### config.mk
export PLATFORM = ihp-sg13g2
export DESIGN_NAME = mult_scheduler
export DESIGN_NICKNAME = d
export VERILOG_FILES = /design/src/rtl/mult_scheduler.sv
export SDC_FILE = /design/constraint.sdc
export NUM_CORES = 1
export LEC_CHECK = 0
export BUFFER_PORTS_ARGS = -buffer_cell sg13g2_buf_2
export CAP_MARGIN = 0
export CORE_ASPECT_RATIO = 0.5
export CORE_MARGIN = 20
export CORE_UTILIZATION = 56
export CTS_CLUSTER_DIAMETER = 200
export DETAILED_ROUTE_END_ITERATION = 7
export HOLD_SLACK_MARGIN = 0.02
export PLACE_DENSITY = 0.82
export REMOVE_ABC_BUFFERS = 1
export SYNTH_ARGS = -nofsm -noshare
export SYNTH_HDL_FRONTEND = slang
export SYNTH_SLANG_ARGS = --single-unit
### constraint.sdc
create_clock -name clk -period 2.9 [get_ports clk]
set_input_delay 0.725 -clock clk [delete_from_list [all_inputs] [get_ports clk]]
set_output_delay 0.725 -clock clk [all_outputs]
set_load 0.005 [all_outputs]
### src/rtl/mult_scheduler.sv
// mult_scheduler: a two-requester front end to one shared 4x4 unsigned
// shift-and-add multiplier. Only one transaction is in flight at a time.
// Arbitration is round-robin when both requesters are valid in the same cycle.
//
// Ports
//   clk, rst                         clock; synchronous active-high reset
//   reqN_valid/_ready/_a/_b (N=0,1)  operand handshake, 4-bit unsigned A, B
//   resN_valid/_ready/_product       result handshake, 8-bit product A*B
//   busy                             high whenever the FSM is not IDLE
//
// Build option
//   MULT_EARLY_EXIT_EN  when defined, CALC leaves as soon as the remaining
//                       multiplier bits are all zero, which takes 1..4 cycles.
//                       When undefined, CALC always takes 4 cycles.
module mult_scheduler (
   input  logic       clk,
   input  logic       rst,
   input  logic       req0_valid,
   output logic       req0_ready,
   input  logic [3:0] req0_a,
   input  logic [3:0] req0_b,
   input  logic       req1_valid,
   output logic       req1_ready,
   input  logic [3:0] req1_a,
   input  logic [3:0] req1_b,
   output logic       res0_valid,
   input  logic       res0_ready,
   output logic [7:0] res0_product,
   output logic       res1_valid,
   input  logic       res1_ready,
   output logic [7:0] res1_product,
   output logic       busy
);

   typedef enum logic [1:0] {IDLE, CALC, DONE} state_t;

   state_t     state_q, state_d;
   logic [7:0] acc_q, acc_d;
   logic [7:0] mcand_q, mcand_d;
   logic [3:0] mplier_q, mplier_d;
   logic [1:0] count_q, count_d;
   logic       owner_q, owner_d;
   logic       last_q, last_d;     // requester served most recently
   logic [7:0] prod0_q, prod0_d;
   logic [7:0] prod1_q, prod1_d;

   logic       grant;
   logic [7:0] acc_step;
   logic [3:0] mplier_sh;
   logic       exit_now;

   // On a tie the grant goes to whoever was not served last. With one valid
   // requester it simply wins.
   assign grant     = (req0_valid && req1_valid) ? ~last_q : req1_valid;
   assign acc_step  = acc_q + (mplier_q[0] ? mcand_q : 8'd0);
   assign mplier_sh = mplier_q >> 1;

`ifdef MULT_EARLY_EXIT_EN
   assign exit_now = (count_q == 2'd3) || (mplier_sh == 4'd0);
`else
   assign exit_now = (count_q == 2'd3);
`endif

   always_comb begin
      state_d    = state_q;
      acc_d      = acc_q;
      mcand_d    = mcand_q;
      mplier_d   = mplier_q;
      count_d    = count_q;
      owner_d    = owner_q;
      last_d     = last_q;
      prod0_d    = prod0_q;
      prod1_d    = prod1_q;
      req0_ready = 1'b0;
      req1_ready = 1'b0;
      case (state_q)
         IDLE: begin
            if (!rst) begin
               req0_ready = req0_valid && !grant;
               req1_ready = req1_valid && grant;
            end
            if (req0_ready || req1_ready) begin
               acc_d    = 8'd0;
               mcand_d  = {4'b0, (grant ? req1_a : req0_a)};
               mplier_d = grant ? req1_b : req0_b;
               count_d  = 2'd0;
               owner_d  = grant;
               state_d  = CALC;
            end
         end
         CALC: begin
            acc_d    = acc_step;
            mcand_d  = mcand_q << 1;
            mplier_d = mplier_sh;
            count_d  = count_q + 2'd1;
            // Product ports are latched on completion, so each port only
            // changes when its own requester finishes and then holds.
            if (exit_now) begin
               state_d = DONE;
               if (owner_q) prod1_d = acc_step;
               else         prod0_d = acc_step;
            end
         end
         DONE: begin
            if (owner_q ? res1_ready : res0_ready) begin
               state_d = IDLE;
               last_d  = owner_q;
            end
         end
         default: state_d = IDLE;
      endcase
   end

   always_ff @(posedge clk) begin
      if (rst) begin
         state_q  <= IDLE;
         acc_q    <= 8'd0;
         mcand_q  <= 8'd0;
         mplier_q <= 4'd0;
         count_q  <= 2'd0;
         owner_q  <= 1'b0;
         last_q   <= 1'b1;
         prod0_q  <= 8'd0;
         prod1_q  <= 8'd0;
      end else begin
         state_q  <= state_d;
         acc_q    <= acc_d;
         mcand_q  <= mcand_d;
         mplier_q <= mplier_d;
         count_q  <= count_d;
         owner_q  <= owner_d;
         last_q   <= last_d;
         prod0_q  <= prod0_d;
         prod1_q  <= prod1_d;
      end
   end

   assign res0_valid   = (state_q == DONE) && !owner_q;
   assign res1_valid   = (state_q == DONE) && owner_q;
   assign res0_product = prod0_q;
   assign res1_product = prod1_q;
   assign busy         = (state_q != IDLE);

endmodule
==> impl_metrics.toml, run 1 <==
[outcome]
status = "finished clean"

[placed_design]
port_buffers = 42
place_congestion = 0.532
post-dp-hpwl_um = 7590
dp_cells = 417
pre_cts_slack_ns = 0.917

[clocking]
cts_max_path_buffers = 2
cts_made_buffers = 9
cts_resized = 0
cts_sinks = 42
path_clk_slew_ns = 0.05
htreeDepth = 3
cts_setup_buffers = 0
clock_latency_ns = 0.22
clockRootBuffer = "buf_4"
cts_tree = "done"
hold_buffers = 0

[hold_path]
hold_start = "res1_product[4]$_SDFFE_PP0P_"
hold_path_end = "res1_product[4]$_SDFFE_PP0P_"
hp-class = "reg -> reg"
hold-path-cell-count = 2

[global_routing]
overflow = 0
grt_max_degree = 9
grt_pass1_wl_um = 15400
grt_use_total_pct = 7.43
grt_pass1_vias = 2544
antenna_found_initial = 0

[yosys]
ys_warn_count = 1
synth_area_per_cell_um2 = 14.4
netlist_area_mm2 = 0.00479
synth-seq-cells = 42
ys.flop_type = "dfrbpq_1"
synth-seq-area-share_pct = 42.9
synth_cell_types = 28
syn_inst = 332

[detailed_routing]
drtIter0Drc = 177
postRouteAntennaNets = 0
drc = 0
dr.pass1.iters = 4
totalWireLength_um = 9350
vias = 2553
wl_per_cell_um = 21.6
avgViaCountPerCell = 5.91

[critical_path]
critical_path_class = "in -> out"
end_kind = "primary output"
worstReg2RegStart = "mcand_q[0]$_SDFFE_PP0P_"
ff2ff_path_depth = 6
cp.required_ns = 2.17
startpoint_type = "primary input"
ff2ff_setup_slack_ns = 1.37
r2r_end = "res1_product[6]$_SDFFE_PP0P_"
critical_path.max_fanout = 7
worstPathArrival_ns = 1.27

[power_and_ir_drop]
p_leak_nw = 165
power_mw = 1.15
p_per_area_mw_per_mm2 = 204
ir_drop_uv = 2670

[sta]
finalHoldViolCount = 0
rsz0062_at_grt = "false"
timing.final.ws_setup_ns = 0.903
fin_crit_sh_pct = 68.8
fmax_ghz = 0.501
setup_viol = 0
maxSlewViolCount = 0
fin_crit_ns = 2.00
max_slew_margin_pct = 85.8
drv_fanout = 0
fin_tns_setup_ns = 0
final.setup_skew_ns = 0.00581
worst_pin_slew_ns = 0.356

[floorplan]
die_area_mm2 = 0.0180
die_height_um = 105
nWellTaps = 0
design.portCount = 43
start_util_pct = 60.7
fp.dieW_um = 171
core_mm2 = 0.00790
rows = 16

[cells_and_area]
multi_input_area_mm2 = 0.00251
nets = 450
seqCellArea_mm2 = 0.00206
syn2layout_area_growth_pct = 17.8
drive_gt1_share_pct = 12.3
fill_cells = 387
antenna_cells = 0
fin_cells = 432

[run]
maxCapViolCount = 0
state kept, by name (all words and copies together), names as in the netlist:
| name | cells |
|---|---|
| acc_q | 8 |
| count_q | 2 |
| last_q | 1 |
| mcand_q | 8 |
| mplier_q | 4 |
| owner_q | 1 |
| res0_product | 8 |
| res1_product | 8 |
| state_q | 2 |
worst max path at each step:
stage | from | depth (start not counted) | to
after global placement | req0_valid | 5 | req0_ready
final | req0_valid | 5 | req0_ready
after global routing | req0_valid | 5 | req0_ready
after CTS | req0_valid | 5 | req0_ready
after detailed placement | req0_valid | 5 | req0_ready
after floorplan | req1_valid | 3 | req1_ready
stage by stage:
stage                     hold WS, ns  utilization (%)  cell area, µm²
after floorplan                 0.271                -            4950
after global placement          0.287             69.4            5480
after detailed placement        0.292             69.4            5480
after CTS                       0.304             71.5            5640
after global routing            0.323             71.5            5640
final                           0.304             71.5            5640
layer usage:
layer,vias up,global-route usage (%),wire [µm]
Metal2,1122,18.8,4780
Metal3,96,11.5,4030
Metal4,0,0.444,540
Metal1,1335,-,-
Metal5,-,0,0
logic make-up after synthesis:
logic type	Yosys count	share of synthesized area [%]
other	1	0.151
AO/OA/AOI/OAI	83	16.9
multiplexers	16	6.06
flip-flops	42	42.9
buffers and inverters	32	4.43
AND/OR/NAND/NOR	146	25.9
XOR/XNOR	12	3.64
area by class of cell:
type | instances | area share, %
Sequential cell | 42 | 36.5
Clock inverter | 6 | 0.579
Tie cell | 42 | 5.40
Multi-Input combinational cell | 257 | 44.6
Clock buffer | 9 | 2.31
Inverter | 13 | 1.25
Timing Repair Buffer | 63 | 9.45
placed cells by master (no fill, tap or decap), types with 14 or more instances in the layout:
cell type,synthesis,routed
a21oi_1,30,30
nor2_1,39,39
buf_1,17,21
a22oi_1,14,14
o21ai_1,32,32
dfrbpq_1,42,42
inv_1,13,19
tiehi,1,42
nand2_1,48,48
buf_2,2,42
mux2_1,16,16
power by group:
group | switching, mW | internal (mW)
clock network | 0.136 | 0.120
registers | 0.00837 | 0.796
logic | 0.0554 | 0.0379
worst max-delay path, cell delays in order:
cell     delay [ns]
buf_2          0.07
a21oi_1        0.09
buf_1          0.14
nor4_1         0.12
buf_2          0.12
cell usage after synthesis, drive strengths merged, types with 4 or more instances:
| cell | instances | area (µm²) |
|---|---|---|
| nor3 | 8 | 72.6 |
| a22oi | 14 | 152 |
| nand3 | 7 | 63.5 |
| nor2b | 4 | 36.3 |
| xnor2 | 9 | 131 |
| nor2 | 39 | 283 |
| inv | 13 | 70.8 |
| and3 | 6 | 76.2 |
| nand4 | 7 | 76.2 |
| a21oi | 30 | 272 |
| nor4 | 4 | 54.4 |
| mux2 | 16 | 290 |
| buf | 19 | 142 |
| a221oi | 4 | 58.1 |
| or2 | 4 | 36.3 |
| and2 | 9 | 81.6 |
| o21ai | 32 | 290 |
| nand2 | 48 | 348 |
| dfrbpq | 42 | 2060 |
| nand2b | 5 | 45.4 |
No activity file was read; power rests on OpenSTA's default activity.
==> inputs of run 2 (changes only) <==
==> constraint.sdc (replaced) <==
create_clock -name clk -period 1.9 [get_ports clk]
set_input_delay 0.475 -clock clk [delete_from_list [all_inputs] [get_ports clk]]
set_output_delay 0.475 -clock clk [all_outputs]
set_load 0.005 [all_outputs]
==> run 2 against run 1 <==
Compared with the run above: largest power group unchanged; sequential cell count unchanged; design area about the same; worst hold slack gained 0.0036 ns; sequential power rose by 53%; critical path type is now reg -> reg; critical endpoint is now res0_product[6]$_SDFFE_PP0P_; power grew 53%.
==> impl_metrics.toml, run 2 (synthesis results as in run 1) <==
[outcome]
status = "finished clean"

[detailed_routing]
totalWireLength_um = 9530
vias = 2567
drtIter0Drc = 208
drc = 0
dr.pass1.iters = 4
wl_per_cell_um = 22.0
postRouteAntennaNets = 0
avgViaCountPerCell = 5.94

[hold_path]
hold_start = "mplier_q[2]$_SDFFE_PP0P_"
hp-class = "reg -> reg"

[cells_and_area]
fin_util_pct = 71.5
drive_gt1_share_pct = 12.5
fin_cells = 432
nets = 450
syn2layout_area_growth_pct = 17.8
antenna_cells = 0
mostFrequentLayoutCells = "nand2_1, buf_2, dfrbpq_1, tiehi, nor2_1"
final_common_cell = "nand2_1"
fin_area_mm2 = 0.00565

[placed_design]
dp_cells = 417
port_buffers = 42
dpl_cell_area_mm2 = 0.00548
post-dp-hpwl_um = 7610
place_congestion = 0.536

[floorplan]
design.portCount = 43
nWellTaps = 0
die_area_mm2 = 0.0180
core_mm2 = 0.00790
die_height_um = 105
fp.dieW_um = 171
rows = 16
start_util_pct = 60.7

[sta]
fin_crit_ns = 1.52
fin_crit_sh_pct = 80.1
rsz0062_at_grt = "false"
maxSlewViolCount = 0
finalHoldViolCount = 0
final.setup_skew_ns = 0.00836
fmax_ghz = 0.657
worst_pin_slew_ns = 0.395
setup_viol = 0
max_slew_margin_pct = 84.2
worst_hold_slack_ns = 0.307
fin_tns_setup_ns = 0
drv_fanout = 0

[power_and_ir_drop]
p_leak_nw = 165
p_per_area_mw_per_mm2 = 313
ir_drop_uv = 4250

[critical_path]
crit_family = "compound AO/OA/AOI/OAI gates"
crit_chain = "a22oi_1 -> o21ai_1 -> a21oi_1 -> nor2_1 -> mux2_1 -> o21ai_1"
crit_slowest_cell = "o21ai_1"
worstReg2RegStart = "mcand_q[0]$_SDFFE_PP0P_"
worstPathArrival_ns = 1.62
end_kind = "register"
crit_top_cell = "o21ai_1"
startpoint = "mcand_q[0]$_SDFFE_PP0P_"
critical_path.max_fanout = 7
cp.required_ns = 2.00
path_buf_inv = 0
critical_path_class = "reg -> reg"
startpoint_type = "register"
slowest_delay_ns = 0.32

[clocking]
path_clk_slew_ns = 0.05
cts_sinks = 42
hold_buffers = 0
clockRootBuffer = "buf_4"
cts_setup_buffers = 0
htreeDepth = 3
cts_made_buffers = 9
cts_max_path_buffers = 2
cts_tree = "done"
clock_latency_ns = 0.23
cts_resized = 0

[global_routing]
grt_pass1_vias = 2668
grt_max_degree = 9
antenna_found_initial = 0
grt_use_total_pct = 7.64
overflow = 0
grt_pass1_wl_um = 15800

[run]
maxCapViolCount = 0
[run 2: layout make-up]
class / count / area [µm²]
inverter: 13 / 70.8
fill: 390 / 2250
tie: 42 / 305
clock inverter: 6 / 32.7
clock buffer: 9 / 131
timing repair buffer: 63 / 535
multi-input combinational: 257 / 2510
sequential: 42 / 2060
[run 2: power by group]
| part | switching (mW) | internal (mW) |
|---|---|---|
| combinational | 0.0844 | 0.0582 |
| clock | 0.212 | 0.184 |
| sequential | 0.0128 | 1.21 |
[run 2: layer usage]
layer	vias up	routed length, µm	GRT usage (%)	part of all wire (%)
Metal5	-	0	0	0
Metal1	1337	-	-	-
Metal2	1136	4840	19.3	51
Metal4	0	528	0.470	5.5
Metal3	94	4150	11.8	44
[run 2: worst min-delay path, delay by kind of cell (launching register included)]
family,cells,cell delay [ns]
flip-flops,1,0.18
AO/OA/AOI/OAI,1,0.05
AND/OR/NAND/NOR,1,0.04
[run 2: worst paths after layout]
check                                       to  slack, ns  cells past startpoint
hold / removal        mplier_q[2]$_SDFFE_PP0P_       0.31                      2
setup reg to reg  res0_product[6]$_SDFFE_PP0P_       0.38                      6
hold reg to reg       mplier_q[2]$_SDFFE_PP0P_       0.31                      2
setup / recovery  res0_product[6]$_SDFFE_PP0P_       0.38                      6
[run 2: per-stage QoR]
stage	setup WS [ns]	power, mW
2_1_floorplan	0.378	1.33
3_3_place_gp	0.449	1.38
6_report	0.378	1.77
4_1_cts	0.345	1.77
5_1_grt	0.267	1.83
3_5_place_dp	0.406	1.38
